`src/rtl/sme_pkg.sv`:
```
// sme_pkg: shared sizes, special chars, FSM states and stored-pattern layout for the pattern bank
package sme_pkg;
    localparam int MAX_LEN = 8;
    localparam int NUM_PAT = 4;
    localparam int CHAR_W = 8;
    localparam int LEN_W = $clog2(MAX_LEN + 1);
    localparam int SEL_W = $clog2(NUM_PAT);
    localparam int IDX_W = $clog2(MAX_LEN);
    localparam logic [CHAR_W-1:0] CHAR_CARET = 8'h5E;
    localparam logic [CHAR_W-1:0] CHAR_DOLLAR = 8'h24;
    localparam logic [CHAR_W-1:0] CHAR_STAR = 8'h2A;
    localparam logic [CHAR_W-1:0] CHAR_DOT = 8'h2E;
    typedef enum logic [1:0] {IDLE, LOAD, DROP, COMMIT} bank_state_t;
    typedef struct packed {
        logic [MAX_LEN-1:0][CHAR_W-1:0] chars;
        logic [MAX_LEN-1:0] mask;
        logic [MAX_LEN-1:0] wild;
        logic [LEN_W-1:0] len;
        logic head;
        logic tail;
        logic star_vld;
        logic [LEN_W-1:0] star_idx;
    } pat_t;
endpackage

```
`src/rtl/pattern_bank_if.sv`:
```
// pattern_bank_if: pattern char stream, one char per valid&ready beat
interface pattern_bank_if;
    import sme_pkg::*;
    logic pat_valid;
    logic pat_ready;
    logic [CHAR_W-1:0] pat_data;
    logic pat_last;
    logic [SEL_W-1:0] pat_sel;
    modport master(output pat_valid, pat_data, pat_last, pat_sel, input pat_ready);
    modport slave(input pat_valid, pat_data, pat_last, pat_sel, output pat_ready);
endinterface

```
`src/rtl/pattern_slot.sv`:
```
// pattern_slot: one committed pattern with write-enable, sync clear and parallel read
module pattern_slot
    import sme_pkg::*;
(
    input  logic clk,
    input  logic rst_n,
    input  logic clr,
    input  logic we,
    input  pat_t wdata,
    output pat_t q,
    output logic vld
);
    always_ff @(posedge clk or negedge rst_n)
        if (!rst_n) begin
            q <= '0;
            vld <= 1'b0;
        end else if (clr) begin
            q <= '0;
            vld <= 1'b0;
        end else if (we) begin
            q <= wdata;
            vld <= 1'b1;
        end
endmodule

```
`src/rtl/pattern_bank.sv`:
```
// pattern_bank: parses streamed patterns into a shadow buffer and commits them atomically to NUM_PAT slots
module pattern_bank
    import sme_pkg::*;
(
    input  logic                      clk,
    input  logic                      rst_n,
    input  logic                      clr_all,
    pattern_bank_if.slave             pat,
    input  logic [SEL_W-1:0]          rd_sel,
    output logic [MAX_LEN*CHAR_W-1:0] rd_chars,
    output logic [MAX_LEN-1:0]        rd_mask,
    output logic [MAX_LEN-1:0]        rd_wild,
    output logic [LEN_W-1:0]          rd_len,
    output logic                      rd_head,
    output logic                      rd_tail,
    output logic                      rd_star_vld,
    output logic [LEN_W-1:0]          rd_star_idx,
    output logic                      rd_vld,
    output logic [NUM_PAT-1:0]        slot_vld,
    output logic                      load_err
);
    bank_state_t state;
    pat_t shadow, base, nxt_sh, rd_q;
    pat_t slot_q [NUM_PAT];
    logic [SEL_W-1:0] wsel;
    logic [LEN_W-1:0] cnt;
    logic ready, acc, first, is_caret, is_dollar, is_star, ovf, err;
    assign pat.pat_ready = ready;
    assign acc = pat.pat_valid & ready;
    assign first = state == IDLE;
    assign base = first ? '0 : shadow;
    assign cnt = base.len;
    assign is_caret = pat.pat_data == CHAR_CARET && cnt == '0 && !base.head;
    assign is_dollar = pat.pat_data == CHAR_DOLLAR && pat.pat_last;
    assign is_star = pat.pat_data == CHAR_STAR;
    assign ovf = !is_caret && !is_dollar && !is_star && cnt == LEN_W'(MAX_LEN);
    assign err = ovf | (is_star & base.star_vld);
    always_comb begin
        nxt_sh = base;
        if (is_caret) nxt_sh.head = 1'b1;
        else if (is_dollar) nxt_sh.tail = 1'b1;
        else if (is_star) begin
            nxt_sh.star_vld = 1'b1;
            nxt_sh.star_idx = cnt;
        end else if (!ovf) begin
            nxt_sh.chars[cnt[IDX_W-1:0]] = pat.pat_data;
            nxt_sh.mask[cnt[IDX_W-1:0]] = 1'b1;
            nxt_sh.wild[cnt[IDX_W-1:0]] = pat.pat_data == CHAR_DOT;
            nxt_sh.len = cnt + 1'b1;
        end
    end
    // An error on the final char skips DROP; load_err is registered so it lands one cycle after that accept
    always_ff @(posedge clk or negedge rst_n)
        if (!rst_n) begin
            state <= IDLE;
            shadow <= '0;
            wsel <= '0;
            ready <= 1'b0;
            load_err <= 1'b0;
        end else begin
            load_err <= 1'b0;
            ready <= 1'b1;
            if (clr_all) begin
                state <= IDLE;
                shadow <= '0;
            end else case (state)
                COMMIT: state <= IDLE;
                DROP: if (acc && pat.pat_last) begin
                    state <= IDLE;
                    load_err <= 1'b1;
                end
                default: if (acc) begin
                    shadow <= nxt_sh;
                    if (first) wsel <= pat.pat_sel;
                    state <= err ? (pat.pat_last ? IDLE : DROP) : (pat.pat_last ? COMMIT : LOAD);
                    load_err <= err & pat.pat_last;
                    ready <= err | !pat.pat_last;
                end
            endcase
        end
    for (genvar g = 0; g < NUM_PAT; g++) begin : g_slot
        pattern_slot u_slot (
            .clk(clk),
            .rst_n(rst_n),
            .clr(clr_all),
            .we(state == COMMIT && !clr_all && wsel == SEL_W'(g)),
            .wdata(shadow),
            .q(slot_q[g]),
            .vld(slot_vld[g])
        );
    end
    always_ff @(posedge clk or negedge rst_n)
        if (!rst_n) begin
            rd_q <= '0;
            rd_vld <= 1'b0;
        end else begin
            rd_q <= clr_all ? '0 : slot_q[rd_sel];
            rd_vld <= !clr_all && slot_vld[rd_sel];
        end
    assign rd_chars = rd_q.chars;
    assign rd_mask = rd_q.mask;
    assign rd_wild = rd_q.wild;
    assign rd_len = rd_q.len;
    assign rd_head = rd_q.head;
    assign rd_tail = rd_q.tail;
    assign rd_star_vld = rd_q.star_vld;
    assign rd_star_idx = rd_q.star_idx;
endmodule

```
`src/flat_wrapper.sv`:
```
// flat-port wrapper written by rule: the top's interface ports become plain ports
module pattern_bank_flat import sme_pkg::*;
  (clk, rst_n, clr_all, rd_sel, rd_chars, rd_mask, rd_wild, rd_len, rd_head, rd_tail, rd_star_vld, rd_star_idx, rd_vld, slot_vld, load_err, pat_pat_valid, pat_pat_data, pat_pat_last, pat_pat_sel, pat_pat_ready);
  pattern_bank_if pat_i ();
  input  logic clk;
  input  logic rst_n;
  input  logic clr_all;
  input  logic [SEL_W-1:0] rd_sel;
  output logic [MAX_LEN*CHAR_W-1:0] rd_chars;
  output logic [MAX_LEN-1:0] rd_mask;
  output logic [MAX_LEN-1:0] rd_wild;
  output logic [LEN_W-1:0] rd_len;
  output logic rd_head;
  output logic rd_tail;
  output logic rd_star_vld;
  output logic [LEN_W-1:0] rd_star_idx;
  output logic rd_vld;
  output logic [NUM_PAT-1:0] slot_vld;
  output logic load_err;
  input wire logic [$bits(pat_i.pat_valid)-1:0] pat_pat_valid;
  input wire logic [$bits(pat_i.pat_data)-1:0] pat_pat_data;
  input wire logic [$bits(pat_i.pat_last)-1:0] pat_pat_last;
  input wire logic [$bits(pat_i.pat_sel)-1:0] pat_pat_sel;
  output wire logic [$bits(pat_i.pat_ready)-1:0] pat_pat_ready;
  assign pat_i.pat_valid = pat_pat_valid;
  assign pat_i.pat_data = pat_pat_data;
  assign pat_i.pat_last = pat_pat_last;
  assign pat_i.pat_sel = pat_pat_sel;
  assign pat_pat_ready = pat_i.pat_ready;
  pattern_bank u_core (.clk(clk), .rst_n(rst_n), .clr_all(clr_all), .pat(pat_i), .rd_sel(rd_sel), .rd_chars(rd_chars), .rd_mask(rd_mask), .rd_wild(rd_wild), .rd_len(rd_len), .rd_head(rd_head), .rd_tail(rd_tail), .rd_star_vld(rd_star_vld), .rd_star_idx(rd_star_idx), .rd_vld(rd_vld), .slot_vld(slot_vld), .load_err(load_err));
endmodule
```
`config.mk`:
```
export PLATFORM = asap7
export DESIGN_NAME = pattern_bank_flat
export DESIGN_NICKNAME = d
export VERILOG_FILES = /design/src/rtl/sme_pkg.sv /design/src/rtl/pattern_bank_if.sv /design/src/rtl/pattern_slot.sv /design/src/rtl/pattern_bank.sv /design/src/flat_wrapper.sv
export SDC_FILE = /design/constraint.sdc
export NUM_CORES = 1
export LEC_CHECK = 0
export ABC_AREA = 1
export BUFFER_PORTS_ARGS = -buffer_cell BUFx4_ASAP7_75t_R
export CORE_UTILIZATION = 62
export CORNER = TC
export DETAILED_ROUTE_END_ITERATION = 7
export GPL_ROUTABILITY_DRIVEN = 0
export HOLD_SLACK_MARGIN = 6.0
export PLACE_DENSITY = 0.89
export SYNTH_ARGS = -nofsm -noshare
export SYNTH_HDL_FRONTEND = slang
export SYNTH_SLANG_ARGS = --single-unit
```
`constraint.sdc`:
```
# times in ps, capacitances in fF
create_clock -name clk -period 737 [get_ports clk]
set_clock_uncertainty 15 [all_clocks]
set_input_delay 36.85 -clock clk [delete_from_list [all_inputs] [get_ports clk]]
set_output_delay 36.85 -clock clk [all_outputs]
set_load 1 [all_outputs]
```
`asap7_excerpts/config.mk`:
```
# From asap7/config.mk (excerpt)
# A value set with ?= is a default, which the design's own settings replace.
export DONT_USE_CELLS          = *x1p*_ASAP7* *xp*_ASAP7*
export DONT_USE_CELLS          += SDF* ICG*
export IO_PLACER_H             ?= M4
export IO_PLACER_V             ?= M5
export PLACE_DENSITY ?= 0.60
export MIN_ROUTING_LAYER       ?= M2
export MIN_CLK_ROUTING_LAYER   ?= M4
export MAX_ROUTING_LAYER       ?= M7
```
`asap7_excerpts/tech.lef`:
```
# From asap7/lef/asap7_tech_1x_201209.lef (excerpt)
LAYER M2
  TYPE ROUTING ;
  DIRECTION HORIZONTAL ;
  WIDTH 0.018 ;
  PITCH 0.045 0.036 ;
END M2
LAYER M3
  TYPE ROUTING ;
  DIRECTION VERTICAL ;
  PITCH 0.036 ;
  WIDTH 0.018 ;
END M3
LAYER M4
  TYPE ROUTING ;
  DIRECTION HORIZONTAL ;
  PITCH 0.048 ;
  WIDTH 0.024 ;
END M4
LAYER M5
  TYPE ROUTING ;
  DIRECTION VERTICAL ;
  PITCH 0.048 ;
  WIDTH 0.024 ;
END M5
LAYER M6
  TYPE ROUTING ;
  DIRECTION HORIZONTAL ;
  PITCH 0.064 ;
  WIDTH 0.032 ;
END M6
LAYER M7
  TYPE ROUTING ;
  DIRECTION VERTICAL ;
  PITCH 0.064 ;
  WIDTH 0.032 ;
  TYPE ROUTING ;
  DIRECTION VERTICAL ;
END M7
# From asap7/lef/asap7sc7p5t_28_R_1x_220121a.lef (excerpt)
SITE asap7sc7p5t
  CLASS CORE ;
  SIZE 0.054 BY 0.270 ;
END asap7sc7p5t
```
`asap7_excerpts/setRC.tcl`:
```
# From asap7/setRC.tcl (excerpt)
# kohm/um and fF/um, for estimates until the routed wires are extracted.
set_layer_rc -layer M2 -resistance 4.62311E-02 -capacitance 1.84542E-01
set_layer_rc -layer M3 -resistance 3.63251E-02 -capacitance 1.53955E-01
set_layer_rc -layer M4 -resistance 2.03083E-02 -capacitance 1.89434E-01
set_layer_rc -layer M5 -resistance 1.93005E-02 -capacitance 1.71593E-01
set_layer_rc -layer M6 -resistance 1.18619E-02 -capacitance 1.76146E-01
set_layer_rc -layer M7 -resistance 1.25311E-02 -capacitance 1.47030E-01
set_wire_rc -signal -resistance 3.23151E-02 -capacitance 1.73323E-01
set_wire_rc -clock -resistance 5.13971E-02 -capacitance 1.44549E-01
```
`asap7_excerpts/cells.lib`:
```
/* Parts of the Liberty data used for synthesis and timing (excerpt, values as in the source).
   Cells: for some kinds of gate, the type with the most total area after synthesis of the first
   run. It also covers part of the worst setup path after layout of the first run. Delay tables are
   given for some arcs of that path, cut to the rows and columns near its slews and loads. Further
   tables are examples, with their first few index points only. Units and nominal conditions, the
   same in each file, are given once. Everything else is left out. */
/* asap7/lib/NLDM/asap7sc7p5t_AO_RVT_TT_nldm_211120.lib.gz */
library (asap7sc7p5t_AO_RVT_TT_nldm_211120) {
  delay_model : table_lookup;
  capacitive_load_unit (1,ff);
  leakage_power_unit : "1pW";
  time_unit : "1ps";
  voltage_unit : "1V";
  input_threshold_pct_fall : 50;
  input_threshold_pct_rise : 50;
  nom_temperature : 25;
  nom_voltage : 0.7;
  output_threshold_pct_fall : 50;
  output_threshold_pct_rise : 50;
  slew_lower_threshold_pct_fall : 10;
  slew_lower_threshold_pct_rise : 10;
  slew_upper_threshold_pct_fall : 90;
  slew_upper_threshold_pct_rise : 90;
  operating_conditions (PVT_0P7V_25C) {
    process : 1;
    temperature : 25;
    voltage : 0.7;
  }
  cell (AO21x1_ASAP7_75t_R) {
    area : 0.08748;
    leakage_power () {
      value : 121.333;
    }
    pin (Y) {
      direction : output;
      function : "(A1 * A2) + (B)";
      max_capacitance : 46.08;
    }
    pin (A1) {
      direction : input;
      capacitance : 0.556025;
      rise_capacitance : 0.556025;
      fall_capacitance : 0.547479;
    }
    pin (A2) {
      direction : input;
      capacitance : 0.57002;
      rise_capacitance : 0.57002;
      fall_capacitance : 0.56961;
    }
    pin (B) {
      direction : input;
      capacitance : 0.570737;
      rise_capacitance : 0.56451;
      fall_capacitance : 0.570737;
    }
  }
}
/* asap7/lib/NLDM/asap7sc7p5t_INVBUF_RVT_TT_nldm_220122.lib.gz */
library (asap7sc7p5t_INVBUF_RVT_TT_nldm_211120) {
  lu_table_template (delay_template_7x7_x1) {
    variable_1 : input_net_transition;
    variable_2 : total_output_net_capacitance;
  }
  cell (BUFx2_ASAP7_75t_R) {
    area : 0.0729;
    leakage_power () {
      value : 136.426;
    }
    pin (Y) {
      direction : output;
      function : "A";
      max_capacitance : 92.16;
    }
    pin (A) {
      direction : input;
      capacitance : 0.534279;
      rise_capacitance : 0.534279;
      fall_capacitance : 0.53423;
    }
  }
  cell (BUFx6f_ASAP7_75t_R) {
    area : 0.1458;
    pin (Y) {
      direction : output;
      function : "A";
      max_capacitance : 184.32;
      timing () {
        related_pin : "A";
        timing_sense : positive_unate;
        timing_type : combinational;
        cell_fall (delay_template_7x7_x1) {
          index_1 ("40, 80");
          index_2 ("92.16, 184.32");
          values ( \
            "78.4474, 128.971", \
            "87.2891, 137.748" \
          );
        }
      }
    }
    pin (A) {
      direction : input;
      capacitance : 1.20287;
      rise_capacitance : 1.20169;
      fall_capacitance : 1.20287;
    }
  }
}
/* asap7/lib/NLDM/asap7sc7p5t_OA_RVT_TT_nldm_211120.lib.gz */
library (asap7sc7p5t_OA_RVT_TT_nldm_211120) {
  lu_table_template (delay_template_7x7_x1) {
    variable_1 : input_net_transition;
    variable_2 : total_output_net_capacitance;
  }
  power_lut_template (power_template_7x7_x1) {
    variable_1 : input_transition_time;
    variable_2 : total_output_net_capacitance;
  }
  cell (OAI21x1_ASAP7_75t_R) {
    area : 0.11664;
    leakage_power () {
      value : 140.085;
    }
    pin (Y) {
      direction : output;
      function : "(!A1 * !A2) + (!B)";
      max_capacitance : 46.08;
      timing () {
        related_pin : "A2";
        timing_sense : negative_unate;
        timing_type : combinational;
        cell_rise (delay_template_7x7_x1) {
          index_1 ("80, 160, 320");
          index_2 ("0.72, 1.44, 2.88");
          values ( \
            "22.9054, 27.3503, 35.5232", \
            "29.9966, 36.0839, 46.4939", \
            "40.5997, 48.6266, 61.9226" \
          );
        }
      }
      internal_power () {
        related_pin : "B";
        when : "(!A1 * A2)";
        rise_power (power_template_7x7_x1) {
          index_1 ("5, 10");
          index_2 ("0.72, 1.44");
          values ( \
            "0.340016, 0.343668", \
            "0.330112, 0.336726" \
          );
        }
      }
    }
    pin (A1) {
      direction : input;
      capacitance : 1.1124;
      rise_capacitance : 1.1124;
      fall_capacitance : 1.09705;
    }
    pin (A2) {
      direction : input;
      capacitance : 0.952497;
      rise_capacitance : 0.952497;
      fall_capacitance : 0.952422;
    }
    pin (B) {
      direction : input;
      capacitance : 1.25069;
      rise_capacitance : 1.24855;
      fall_capacitance : 1.25069;
    }
  }
}
/* asap7/lib/NLDM/asap7sc7p5t_SEQ_RVT_TT_nldm_220123.lib */
library (asap7sc7p5t_SEQ_RVT_TT_nldm_220123) {
  lu_table_template (delay_template_7x7) {
    variable_1 : input_net_transition;
    variable_2 : total_output_net_capacitance;
  }
  power_lut_template (passive_power_template_7x1) {
    variable_1 : input_transition_time;
  }
  cell (DFFASRHQNx1_ASAP7_75t_R) {
    area : 0.37908;
    leakage_power () {
      value : 288.555;
    }
    pin (QN) {
      direction : output;
      function : "IQN";
      max_capacitance : 46.08;
      timing () {
        related_pin : "CLK";
        timing_sense : non_unate;
        timing_type : rising_edge;
        cell_rise (delay_template_7x7) {
          index_1 ("10, 20");
          index_2 ("2.88, 5.76, 11.52");
          values ( \
            "66.7304, 80.8384, 105.117", \
            "70.0939, 84.197, 108.496" \
          );
        }
      }
    }
    pin (CLK) {
      direction : input;
      capacitance : 0.462899;
      rise_capacitance : 0.462899;
      fall_capacitance : 0.461096;
      internal_power () {
        when : "(!D * !RESETN * !SETN * !QN)";
        rise_power (passive_power_template_7x1) {
          index_1 ("5, 10, 20");
          values ( \
            "0.267014, 0.264108, 0.259228" \
          );
        }
      }
    }
    pin (D) {
      direction : input;
      capacitance : 0.561679;
      rise_capacitance : 0.561679;
      fall_capacitance : 0.558755;
    }
    pin (RESETN) {
      direction : input;
      capacitance : 0.73979;
      rise_capacitance : 0.73979;
      fall_capacitance : 0.737324;
    }
    pin (SETN) {
      direction : input;
      capacitance : 1.07945;
      rise_capacitance : 1.07724;
      fall_capacitance : 1.07945;
    }
    ff (IQN,IQNN) {
      clear : "!SETN";
      clocked_on : "CLK";
      next_state : "!D";
      preset : "!RESETN";
    }
  }
}
/* asap7/lib/NLDM/asap7sc7p5t_SIMPLE_RVT_TT_nldm_211120.lib.gz */
library (asap7sc7p5t_SIMPLE_RVT_TT_nldm_211120) {
  lu_table_template (delay_template_7x7_x1) {
    variable_1 : input_net_transition;
    variable_2 : total_output_net_capacitance;
  }
  cell (AND3x1_ASAP7_75t_R) {
    area : 0.08748;
    pin (Y) {
      direction : output;
      function : "(A * B * C)";
      max_capacitance : 46.08;
      timing () {
        related_pin : "A";
        timing_sense : positive_unate;
        timing_type : combinational;
        cell_fall (delay_template_7x7_x1) {
          index_1 ("40, 80");
          index_2 ("0.72, 1.44, 2.88, 5.76");
          values ( \
            "23.537, 26.3348, 31.3535, 40.8428", \
            "29.7724, 32.7589, 37.8929, 47.4787" \
          );
        }
      }
    }
    pin (A) {
      direction : input;
      capacitance : 0.589755;
      rise_capacitance : 0.589102;
      fall_capacitance : 0.589755;
    }
    pin (B) {
      direction : input;
      capacitance : 0.553015;
      rise_capacitance : 0.553015;
      fall_capacitance : 0.541101;
    }
    pin (C) {
      direction : input;
      capacitance : 0.55229;
      rise_capacitance : 0.55229;
      fall_capacitance : 0.539277;
    }
  }
  cell (NAND2x1_ASAP7_75t_R) {
    area : 0.08748;
    pin (Y) {
      direction : output;
      function : "(!A) + (!B)";
      max_capacitance : 46.08;
      timing () {
        related_pin : "B";
        timing_sense : negative_unate;
        timing_type : combinational;
        cell_fall (delay_template_7x7_x1) {
          index_1 ("160, 320");
          index_2 ("0.72, 1.44");
          values ( \
            "19.2702, 26.6206", \
            "21.6028, 31.7518" \
          );
        }
      }
    }
    pin (A) {
      direction : input;
      capacitance : 0.990183;
      rise_capacitance : 0.990183;
      fall_capacitance : 0.953971;
    }
    pin (B) {
      direction : input;
      capacitance : 0.990331;
      rise_capacitance : 0.988843;
      fall_capacitance : 0.990331;
    }
  }
  cell (NOR2x1_ASAP7_75t_R) {
    area : 0.08748;
    pin (Y) {
      direction : output;
      function : "(!A * !B)";
      max_capacitance : 46.08;
      timing () {
        related_pin : "A";
        timing_sense : negative_unate;
        timing_type : combinational;
        cell_fall (delay_template_7x7_x1) {
          index_1 ("40, 80, 160, 320");
          index_2 ("2.88, 5.76");
          values ( \
            "28.065, 37.7846", \
            "37.7984, 50.833", \
            "51.2644, 69.1063", \
            "69.6452, 93.8672" \
          );
        }
      }
    }
    pin (A) {
      direction : input;
      capacitance : 1.00136;
      rise_capacitance : 0.963743;
      fall_capacitance : 1.00136;
    }
    pin (B) {
      direction : input;
      capacitance : 1.01718;
      rise_capacitance : 1.01718;
      fall_capacitance : 1.01471;
    }
  }
  cell (OR3x1_ASAP7_75t_R) {
    area : 0.08748;
    leakage_power () {
      value : 98.7865;
    }
    pin (Y) {
      direction : output;
      function : "(A) + (B) + (C)";
      max_capacitance : 46.08;
    }
    pin (A) {
      direction : input;
      capacitance : 0.591509;
      rise_capacitance : 0.591509;
      fall_capacitance : 0.589412;
    }
    pin (B) {
      direction : input;
      capacitance : 0.553062;
      rise_capacitance : 0.541743;
      fall_capacitance : 0.553062;
    }
    pin (C) {
      direction : input;
      capacitance : 0.553348;
      rise_capacitance : 0.540973;
      fall_capacitance : 0.553348;
    }
  }
}
```
### Cells and area after synthesis of the first run, for the excerpt's cell types

Instances and area:

| cell | number | area (µm²) |
|---|---|---|
| DFFASRHQNx1 | 557 | 211.148 |
| OAI21x1 | 465 | 54.238 |
| AO21x1 | 420 | 36.742 |
| OR3x1 | 349 | 30.531 |
| BUFx2 | 202 | 14.726 |
| NOR2x1 | 132 | 11.547 |
| NAND2x1 | 66 | 5.774 |
| AND3x1 | 19 | 1.662 |
| BUFx6f | 6 | 0.875 |
| types not in the excerpt (29) | 476 | 39.935 |
| total | 2692 | 407.176 |

### Cell delays on the worst setup path of the routed design of the first run

With extracted wires. A load is pins plus wire; the timer also models wire resistance, so a delay can differ from the table's value at that load.

| start of the path | value |
|---|---|
| kind | flip-flop to flip-flop |
| launch clock arrival | 105.1 ps |

Arc by arc:

| cell | pins | edges | wire delay to the input (ps) | input slew (ps) | load (fF) | cell delay (ps) | output arrival (ps) |
|---|---|---|---|---|---|---|---|
| DFFASRHQNx1 | CLK -> QN | rise -> rise | 0.0 | 18.1 | 7.67 | 91.2 | 196.2 |
| NOR2x1 | A -> Y | rise -> fall | 1.1 | 82.2 | 3.78 | 42.1 | 239.4 |
| AND3x1 | A -> Y | fall -> fall | 0.5 | 47.0 | 2.78 | 32.1 | 272.0 |
| INVx2 | A -> Y | fall -> rise | 0.1 | 23.1 | 43.82 | 72.5 | 344.7 |
| NAND2x1 | B -> Y | rise -> fall | 7.9 | 221.2 | 1.28 | 26.7 | 379.3 |
| BUFx6f | A -> Y | fall -> fall | 0.1 | 41.7 | 115.05 | 60.2 | 439.6 |
| OAI21x1 | A2 -> Y | fall -> rise | 85.3 | 291.0 | 0.75 | 39.0 | 563.9 |

| end of the path | value |
|---|---|
| data arrival time | 564.0 ps |
| data required time | 793.2 ps |
| path slack | 229.2 ps |

==> flow_summary.toml, run 1 <==
[clocking]
cts.reportedPaths.clkPinSlew_ps = 20
cts-htree-levels = 1
clockBufferDepth = 3
tritoncts = "built"
cts_made_buffers = 29
worst_skew_pair.late_latency_ps = 107
root_buffer = "BUFx8"
clock_sinks = 557

[yosys]
synthDominantCellAreaShare_pct = 51.9
synth.cell_area_um2 = 407
synth_top_area_cell = "DFFASRHQNx1"
number_of_instances_in_the_synthesized_netlist = 2692
synth-seq-area-share_pct = 51.9
post_synth.cell_area_avg_um2 = 0.151
ys_top_cells_by_area = "DFFASRHQNx1 (52%), OAI21x1 (13%), AO21x1 (9.0%), OR3x1 (7.5%), BUFx2 (3.6%)"
synth_ff_type = "DFFASRHQNx1"
asyncSetResetFlopFracSynth_pct = 100
ys_types = 38
synth_seq_cells = 557
yosys_warnings = 1

[power]
internal_power_uw = 889
p_switching_uw = 480
p_leak_uw = 0.309
finalPower_uw = 1370
powerDensity_nw_per_um2 = 3040
power.share.sequential_pct = 39.0
worst_ir_drop_vdd_v = 0.00201
clock_power_share_pct = 45.5
p_sw_share_pct = 35.0
power.share.combinational_pct = 15.5

[die]
die_y_um = 27.6
die_area_um2 = 763
die_x_um = 27.6
io-pin-count = 115
floorplan.core_area_um2 = 650
placement_rows = 94
floorplan.initialDensity_pct = 62.7

[min_path]
hold_class = "input port to flop"

[drt]
routed_wirelength_um = 8730
dr.pass1.iters = 4
m2_routed_wirelength_after_detailed_routing_um = 2510
vias_per_cell = 8.00
detail_route.iter0.violations = 986
wl_m3_um = 4620
post_drt_wl_per_cell_um = 2.50
ant_nets = 0
m4_length_um = 1430
remaining_drc_errors = 0
vias = 27900

[critical_path]
critical_path.startpoint_type = "flop"
path_class = "flop to flop"
critical_path.endpoint_type = "flop"
worst-path-max-fanout = 95
timing.critical_path.arrival_ps = 564
critical_path_required_ps = 793

[timing]
pins_over_slew_limit = 52
actual_slew_at_the_worst_max_slew_pin_ps = 386
maxClockFrequency_mhz = 1970
timing.max_slew.rel_slack_pct = -20.6
finalSetupTns_ps = 0
hold_viol = 0
finalSetupViolations = 0
grt_setup_unrepaired = "false"
period_share_pct = 68.9
finalWorstPathRequiredPeriod_ps = 508
finalHoldWorstSlack_ps = 10.2

[outcome]
failed_checks = "max-slew violations"
run_status = "complete, but fails checks"

[cells_and_area]
design_area_um2 = 451
post_route_cells_drive_above_1_share_pct = 11.5
design.final.nets = 3248
inserted_diodes = 0
signed_area_change_from_the_synthesized_netlist_to_the_final_layout_pct = 10.7

[placement]
detailed_place_hpwl_um = 5160
placed_cell_area_um2 = 435
buffer_ports.inserted = 114

[global_route]
globalRouteOverflowTotal = 0
first_pass_grt_wire_length_um = 13800
grtUsageTotal_pct = 13.7
grt_start_max_net_pins = 144
first_global_vias = 25500

[flow_run]
cap_violations = 0
-- state kept, by name, indices dropped and copies added, names as in the netlist, 4 cells and up --
signal / cells
u_core.g_slot.u_slot.q: 364
u_core.g_slot.u_slot.vld: 4
u_core.rd_chars: 64
u_core.rd_len: 4
u_core.rd_mask: 8
u_core.rd_star_idx: 4
u_core.rd_wild: 8
u_core.shadow: 91
-- final timing paths --
kind / start / end / slack (ps) / cells past startpoint
max: u_core.state[0] / u_core.g_slot[2].u_slot.q[53] / 229 / 6
min: pat_pat_sel[1] / u_core.wsel[1] / 10 / 6
max reg2reg: u_core.state[0] / u_core.g_slot[2].u_slot.q[53] / 229 / 6
min reg2reg: u_core.g_slot[3].u_slot.q[62] / u_core.g_slot[3].u_slot.q[62] / 40 / 1
max in group asynchronous: rst_n / u_core.shadow[31] / 562 / 7
min in group asynchronous: rst_n / u_core.g_slot[0].u_slot.q[56] / 13 / 6
-- layout make-up --
cell class,instances,area [um^2]
fillers,3076,199
clock inverters,15,1.39
inverters,197,8.91
multi-input cells,1697,168
repair buffers,192,19.1
well taps,236,6.88
tie cells,557,24.4
flip-flops and latches,557,211
clock buffers,38,10.4
-- cell usage in the layout (no fill, tap or decap), types with 3 or more instances in the layout --
cell         Yosys  layout
OAI22x1          8       8
NOR3x1           6       6
INVx3            0       7
NOR2x2           4       4
INVx1          189     181
INVx2            7      14
OA21x2          12      12
AOI22x1          3       3
OAI21x1        465     465
OR2x2           31      31
OR3x1          349     349
NOR2x1         132     132
TIEHIx1          1     557
AOI21x1        107     107
AND3x1          19      19
BUFx8            0       6
AO21x1         420     420
BUFx2          202      50
NAND2x1         66      66
AND2x2          49      49
BUFx6f           6       9
DFFASRHQNx1    557     557
BUFx16f          0      26
BUFx4            0     112
NAND2x2          8       8
BUFx3           23      18
INVx4            1       6
NAND3x1          4       4
BUFx10           0       6
-- synthesized netlist by cell type (2+ instances only) --
| cell | instances |
|---|---|
| INVx2 | 7 |
| NAND2x1 | 66 |
| BUFx3 | 23 |
| OAI22x1 | 8 |
| AND3x1 | 19 |
| AOI22x1 | 3 |
| OAI21x1 | 465 |
| OR4x1 | 2 |
| DFFASRHQNx1 | 557 |
| OA21x2 | 12 |
| AO21x1 | 420 |
| BUFx6f | 6 |
| NAND3x1 | 4 |
| NOR2x1 | 132 |
| NAND3x2 | 2 |
| AOI21x1 | 107 |
| AO22x1 | 2 |
| NOR3x1 | 6 |
| INVx1 | 189 |
| AND2x2 | 49 |
| BUFx2 | 202 |
| OR3x1 | 349 |
| OR2x2 | 31 |
| BUFx4f | 7 |
| NOR2x2 | 4 |
| NAND2x2 | 8 |
-- worst max-delay path, cell delays in order (launching register included) --
cell and delay, ps:
DFFASRHQNx1 91, NOR2x1 42, AND3x1 32, INVx2 73, NAND2x1 27, BUFx6f 60
OAI21x1 39
-- power by group through the flow --
stage | Sequential, uW | Combinational [uW] | Clock, uW
floorplan | 545 | 161 | 0
global placement | 548 | 200 | 0
detailed placement | 548 | 202 | 0
CTS | 535 | 207 | 622
global route | 534 | 221 | 649
finish | 534 | 212 | 623
-- timing repair --
item,4_1_cts,5_1_grt
setup endpoints to repair,0,0
hold endpoints to repair,271,47
hold buffers,48,1
setup buffers,0,0
-- logic make-up after synthesis --
logic type,Yosys count,share of synthesized area (%)
AO/OA/AOI/OAI,1020,26.3
flip-flops,557,51.9
XOR/XNOR,2,0.0824
other,1,0.0107
AND/OR/NAND/NOR,675,15.0
buffers and inverters,437,6.77
-- metrics by stage --
stage	std cells	utilization [%]	worst slack [ps]
2_1_floorplan	3248	-	423
3_3_place_gp	3386	66.9	274
3_5_place_dp	3386	66.9	259
4_1_cts	3487	69.3	245
5_1_grt	3489	69.4	223
6_report	3489	69.4	229
-- metal layers --
metal | part of all wire, % | global-route usage, %
M4 | 16 | 2.35
M6 | 0.011 | 0
M2 | 29 | 33.3
M3 | 53 | 29.5
M5 | 1.8 | 1.73
M7 | 0 | 0
Note: power is estimated with default switching activity, not from simulation.
==> inputs of run 2 (changes only) <==
--- a/config.mk
+++ b/config.mk
@@ -5,14 +5,14 @@
 export SDC_FILE = /design/constraint.sdc
 export NUM_CORES = 1
 export LEC_CHECK = 0
-export ABC_AREA = 1
+export ABC_AREA = 0
 export BUFFER_PORTS_ARGS = -buffer_cell BUFx4_ASAP7_75t_R
-export CORE_UTILIZATION = 62
+export CORE_UTILIZATION = 56
 export CORNER = TC
 export DETAILED_ROUTE_END_ITERATION = 7
 export GPL_ROUTABILITY_DRIVEN = 0
 export HOLD_SLACK_MARGIN = 6.0
-export PLACE_DENSITY = 0.89
+export PLACE_DENSITY = 0.85
 export SYNTH_ARGS = -nofsm -noshare
 export SYNTH_HDL_FRONTEND = slang
 export SYNTH_SLANG_ARGS = --single-unit
==> constraint.sdc (replaced) <==
# times in ps, capacitances in fF
create_clock -name clk -period 430 [get_ports clk]
set_clock_uncertainty 15 [all_clocks]
set_input_delay 21.5 -clock clk [delete_from_list [all_inputs] [get_ports clk]]
set_output_delay 21.5 -clock clk [all_outputs]
set_load 1 [all_outputs]
==> run 2 against run 1 <==
The run still ends with max-slew violations unresolved. Non-clock buffer count increased by 26. Utilization decreased by 6.1 points. Critical path depth increased by 1. Routed wire length fell by 2.7%. Worst hold slack better by 1.8 ps. Worst setup slack got worse by 190 ps. Synthesized cell count shrank 4.5%. Sequential power rose by 74%. Maximum frequency rose by 29%. Via count decreased by 2.3%. First-iteration DRC count rose by 38%. Global-route usage is 1.1 points lower. Highest routed layer is now M5.
==> flow_summary.toml, run 2 <==
[outcome]
run_status = "complete, but fails checks"
failed_checks = "max-slew violations"

[die]
placement_rows = 97
io-pin-count = 115
floorplan.core_area_um2 = 689
die_x_um = 28.3
die_y_um = 28.3
die_area_um2 = 803
floorplan.initialDensity_pct = 56.4

[yosys]
synth-seq-area-share_pct = 54.4
synth_seq_cells = 557
synthMostInstantiatedCell = "DFFASRHQNx1"
synthDominantCellAreaShare_pct = 54.4
ys_top_cells_by_area = "DFFASRHQNx1 (54%), OA211x2 (16%), NAND2x1 (10%), BUFx2 (4.4%), INVx1 (4.3%)"
asyncSetResetFlopFracSynth_pct = 100
ys_types = 32
synth.cells.most_frequent = "DFFASRHQNx1 (557), OA211x2 (549), NAND2x1 (466), INVx1 (385), BUFx2 (233)"
synth_ff_type = "DFFASRHQNx1"
yosys_warnings = 1
synth.cell_area_um2 = 388
number_of_instances_in_the_synthesized_netlist = 2570
synth_top_area_cell = "DFFASRHQNx1"
post_synth.cell_area_avg_um2 = 0.151

[clocking]
cts.reportedPaths.clkPinSlew_ps = 18
worst_skew_pair.late_latency_ps = 104
post_cts_resized = 0
tritoncts = "built"
cts-htree-levels = 1
root_buffer = "BUFx8"
cts_made_buffers = 28
clockBufferDepth = 3
clock_sinks = 557

[global_route]
first_global_vias = 24400
grtUsageTotal_pct = 12.5
globalRouteOverflowTotal = 0
grt_start_max_net_pins = 219
first_pass_grt_wire_length_um = 13200

[drt]
detail_route.iter0.violations = 1361
ant_nets = 0
post_drt_wl_per_cell_um = 2.50
dr.pass1.iters = 5
vias = 27300
vias_per_cell = 8.03
remaining_drc_errors = 0
routed_wirelength_um = 8490

[placement]
dp.cells = 3283
detailed_place_hpwl_um = 4980
buffer_ports.inserted = 114

[critical_path]
critical_path.slowest_cell = "DFFASRHQNx1"
timing.critical_path.arrival_ps = 460
critical_path_required_ps = 496
worst-path-max-fanout = 12
critical_path.startpoint_type = "flop"
path_depth = 7
ff2ff_path_depth = 7
path_delay_family = "simple AND/OR/NAND/NOR gates"
cp.buffers_inverters = 2
critical_path.endpoint_type = "flop"
max_stage_delay_ps = 85
path_class = "flop to flop"
timing.critical_path.cells = "INVx1 > AND2x2 > OR4x1 > AND4x1 > OAI21x1 > AO32x1 > BUFx2"

[power]
finalPower_uw = 2310
powerDensity_nw_per_um2 = 5300
worst_ir_drop_vdd_v = 0.00396
p_leak_uw = 0.311

[cells_and_area]
commonest_cells_after_routing_fill_and_taps_aside = "DFFASRHQNx1 (557), TIEHIx1 (557), OA211x2 (549)"
inserted_diodes = 0
layoutNonFillerInstCount = 3400
post_route_cells_drive_above_1_share_pct = 30.2
register_containing_the_most_flip_flops_in_the_final_layout = "u_core.g_slot.u_slot.q"
design.final.nets = 3152
signed_area_change_from_the_synthesized_netlist_to_the_final_layout_pct = 12.1
largest_register_ff_count = 364

[min_path]
hold-path-cell-count = 5
hold_class = "input port to flop"

[timing]
period_share_pct = 91.8
hold_viol = 0
finalSetupTns_ps = 0
finalWorstPathRequiredPeriod_ps = 395
pins_over_slew_limit = 74
grt_setup_unrepaired = "false"
maxClockFrequency_mhz = 2530
finalSetupViolations = 0
timing.max_slew.rel_slack_pct = -40.0
actual_slew_at_the_worst_max_slew_pin_ps = 448

[flow_run]
cap_violations = 0
-- run 2: cell count changes after synthesis, moves of 34 or more --
cell | previous run | this run
NOR2x1 | 132 | 8
OA21x2 | 12 | 100
OR3x1 | 349 | 96
AO32x1 | 1 | 69
OA211x2 | 0 | 549
AOI21x1 | 107 | 5
NAND2x1 | 66 | 466
OAI21x1 | 465 | 6
AO21x1 | 420 | 14
AND2x2 | 49 | 15
INVx1 | 189 | 385
-- run 2: worst paths after layout --
path                                              from                             to  slack (ps)
setup / recovery                      u_core.shadow[7]              u_core.shadow[33]          35
hold / removal                         pat_pat_data[5]              u_core.shadow[32]          12
setup reg to reg                      u_core.shadow[7]              u_core.shadow[33]          35
hold reg to reg            u_core.g_slot[0].u_slot.vld    u_core.g_slot[0].u_slot.vld          60
max in group asynchronous                        rst_n  u_core.g_slot[3].u_slot.q[13]         120
min in group asynchronous                        rst_n  u_core.g_slot[0].u_slot.q[67]          23
-- run 2: what timing repair did --
| item | in CTS | in global routing |
|---|---|---|
| setup buffers | 0 | 0 |
| hold buffers | 65 | 0 |
| endpoints found under the hold margin | 664 | 0 |
-- run 2: through the flow --
step	utilization (%)	area [um^2]	worst slack (ps)	hold slack, ps
global route	63.2	436	33.6	9.43
CTS	63.2	436	51.9	6.09
finish	63.2	436	35.4	11.9
floorplan	-	413	114	-14.7
global placement	60.9	420	77.9	13.4
detailed placement	60.9	420	67.8	13.5
-- run 2: metal layers --
layer / routed length (um) / vias to the layer above / track usage [%]
M1: - / 9309 / -
M2: 2360 / 14600 / 29.5
M3: 4430 / 3097 / 27.1
M4: 1460 / 263 / 2.42
M5: 244 / 0 / 2.32
M6: 0 / 0 / 0
M7: 0 / - / 0
-- run 2: cells by family after synthesis --
family | Yosys count | share of synthesized area (%)
AO/OA/AOI/OAI | 764 | 22.6
AND/OR/NAND/NOR | 621 | 14.1
other | 1 | 0.0113
XOR/XNOR | 2 | 0.0826
buffers and inverters | 625 | 8.89
flip-flops | 557 | 54.4
-- run 2: area by class of cell --
type                            count  area, um^2
Tie cell                          557        24.4
Clock inverter                     14        1.12
Sequential cell                   557         211
Multi-Input combinational cell   1387         143
Clock buffer                       38        10.1
Inverter                          386        17.0
Tap cell                          243        7.09
Timing Repair Buffer              218        21.9
Fill cell                        3285         253
-- run 2: tightest hold or removal path, stage by stage --
cell,delay [ps]
BUFx2,15
BUFx2,18
BUFx4,27
BUFx2,34
AO32x1,30
-- run 2: power by group --
part	leakage (uW)	internal, uW	switching (uW)
logic	0.214	122	229
registers	0.0795	908	18.3
clock network	0.0169	507	525
total	0.311	1540	772
==> inputs of run 3 (changes only) <==
--- a/config.mk
+++ b/config.mk
@@ -7,12 +7,13 @@
 export LEC_CHECK = 0
 export ABC_AREA = 0
 export BUFFER_PORTS_ARGS = -buffer_cell BUFx4_ASAP7_75t_R
-export CORE_UTILIZATION = 56
+export CORE_UTILIZATION = 62
 export CORNER = TC
 export DETAILED_ROUTE_END_ITERATION = 7
 export GPL_ROUTABILITY_DRIVEN = 0
+export GPL_TIMING_DRIVEN = 0
 export HOLD_SLACK_MARGIN = 6.0
-export PLACE_DENSITY = 0.85
+export PLACE_DENSITY = 0.89
 export SYNTH_ARGS = -nofsm -noshare
 export SYNTH_HDL_FRONTEND = slang
 export SYNTH_SLANG_ARGS = --single-unit
==> constraint.sdc (replaced) <==
# times in ps, capacitances in fF
create_clock -name clk -period 480 [get_ports clk]
set_clock_uncertainty 15 [all_clocks]
set_input_delay 24 -clock clk [delete_from_list [all_inputs] [get_ports clk]]
set_output_delay 24 -clock clk [all_outputs]
set_load 1 [all_outputs]
==> run 3 against run 2 <==
The run still ends with max-slew violations unresolved. Die area shrank 9.0%. Cell count grew 3.8%. First-iteration DRC count shrank 16%. Sequential cell count is the same. Sequential share of layout area shrank 1.3 points. Clock power shrank 6%. Combinational power is essentially flat. Count of clock-buffer cells in the layout grew 6. Maximum frequency grew 3.0%. Via count grew 6.6%. Largest cell class unchanged. Highest routed layer is now M6.
==> flow_summary.toml, run 3 (synthesis results as in run 2) <==
[critical_path]
reg2reg_to = "u_core.shadow[55]"
critical_path.slowest_cell = "DFFASRHQNx1"
timing.critical_path.cells = "BUFx2 > AND3x1 > BUFx2 > OR2x2 > BUFx2 > OAI21x1 > AO32x1 > BUFx2"
timing.critical_path.arrival_ps = 463
worstReg2RegStart = "u_core.state[1]"
path_delay_family = "buffers and inverters"
path_class = "flop to flop"
ff2ff_path_depth = 8
cp.buffers_inverters = 4
critPathLaunch = "u_core.state[1]"
path_depth = 8
critical-path-top-cell-by-count = "BUFx2"
critical_path.endpoint_type = "flop"
critical_path.startpoint_type = "flop"
critical_path_required_ps = 560
max_stage_delay_ps = 62
worst-path-max-fanout = 10
worst_setup_path_endpoint = "u_core.shadow[55]"
r2r_slack_ps = 97

[global_route]
grt_start_max_net_pins = 134
first_global_vias = 25800
globalRouteOverflowTotal = 0
grtUsageTotal_pct = 16.2
first_pass_grt_wire_length_um = 14900

[drt]
ant_nets = 0
post_drt_wl_per_cell_um = 2.85
vias_per_cell = 8.24
detail_route.iter0.violations = 1141
remaining_drc_errors = 0
dr.pass1.iters = 6
vias = 29100
routed_wirelength_um = 10100

[flow_run]
cap_violations = 0

[die]
floorplan.core_area_um2 = 621
die_y_um = 27.0
io-pin-count = 115
floorplan.initialDensity_pct = 62.6
die_x_um = 27.0
placement_rows = 92
die_area_um2 = 731

[cells_and_area]
register_containing_the_most_flip_flops_in_the_final_layout = "u_core.g_slot.u_slot.q"
final_util_pct = 72.0
largest_register_ff_count = 364
inserted_diodes = 0
fillCellCount = 2764
post_route_cells_drive_above_1_share_pct = 34.1
commonest_cells_after_routing_fill_and_taps_aside = "DFFASRHQNx1 (557), TIEHIx1 (557), OA211x2 (549)"
signed_area_change_from_the_synthesized_netlist_to_the_final_layout_pct = 15.2
design.final.nets = 3343
layoutNonFillerInstCount = 3529

[placement]
dp.cells = 3423
detailed_place_hpwl_um = 6940
buffer_ports.inserted = 109

[clocking]
worst_skew_pair.late_latency_ps = 103
cts.repair_timing.setup_buffer_count = 0
root_buffer = "BUFx8"
clockBufferDepth = 3
tritoncts = "built"
cts.reportedPaths.clkPinSlew_ps = 18
clock_sinks = 557
cts-htree-levels = 1
cts_made_buffers = 29

[power]
p_leak_uw = 0.326
finalPower_uw = 2150
powerDensity_nw_per_um2 = 4800
worst_ir_drop_vdd_v = 0.00313

[timing]
maxClockFrequency_mhz = 2610
period_share_pct = 79.8
timing.max_slew.rel_slack_pct = -1.57
hold_viol = 0
finalWorstPathRequiredPeriod_ps = 383
finalSetupViolations = 0
actual_slew_at_the_worst_max_slew_pin_ps = 325
grt_setup_unrepaired = "false"
pins_over_slew_limit = 14

[min_path]
hold_class = "input port to asynchronous set/reset pin"

[outcome]
failed_checks = "max-slew violations"
run_status = "complete, but fails checks"
[run 3: changes by cell type in the layout (fill, tap and decap cells not counted), sizes merged]
cell     delta
CKINVDC     +1
BUF       +196
INV         -9
[run 3: worst min-delay path by stage]
stage,endpoint,slack [ps],start,cells after the start
after floorplan,u_core.g_slot[0].u_slot.q[0],-12,rst_n,0
after global placement,u_core.shadow[40],45,pat_pat_data[5],2
after detailed placement,u_core.g_slot[0].u_slot.q[54],23,rst_n,1
after CTS,u_core.state[0],7,pat_pat_valid,7
after global routing,u_core.shadow[5],7,pat_pat_data[6],7
final,u_core.rd_chars[28],8,rst_n,7
[run 3: worst register-to-register path: stages (launching register included)]
cell	delay [ps]
DFFASRHQNx1	62
BUFx2	38
AND3x1	34
BUFx2	39
OR2x2	33
BUFx2	38
OAI21x1	48
AO32x1	49
BUFx2	19
[run 3: final cells by class]
cell class / instances / area [um^2] / area share, %
repair buffers: 169 / 17.2 / 3.84
plain buffers: 239 / 17.6 / 3.94
tie cells: 557 / 24.4 / 5.44
multi-input cells: 1387 / 143 / 31.9
clock buffers: 44 / 11.3 / 2.53
clock inverters: 6 / 0.802 / 0.179
inverters: 386 / 16.9 / 3.78
well taps: 184 / 5.37 / 1.20
flip-flops and latches: 557 / 211 / 47.2
[run 3: power by group]
group,total (uW),switching [uW],internal [uW]
Combinational,350,227,123
Sequential,829,14.9,814
Clock,967,471,497
[run 3: layer usage]
| layer | GRT usage, % | routed length, um | vias up |
|---|---|---|---|
| M3 | 33.9 | 5030 | 3649 |
| M7 | 0 | 0 | - |
| M4 | 5.64 | 2080 | 345 |
| M1 | - | - | 9688 |
| M6 | 0 | 13 | 0 |
| M2 | 36.1 | 2510 | 15400 |
| M5 | 4.38 | 427 | 14 |
[run 3: repair_timing]
item | in CTS | in global routing
setup endpoints to repair | 0 | 0
hold buffers | 56 | 0
hold endpoints to repair | 328 | 0
[run 3: per-stage QoR]
stage,worst slack [ps],TNS (ps),hold slack (ps),cell area (um^2)
3_3_place_gp,-109,-40535,44.8,429
6_report,97.1,0,8.35,447
4_1_cts,109,0,7.03,447
3_5_place_dp,107,0,23.3,431
2_1_floorplan,164,0,-12.2,413
5_1_grt,92.8,0,7.15,447
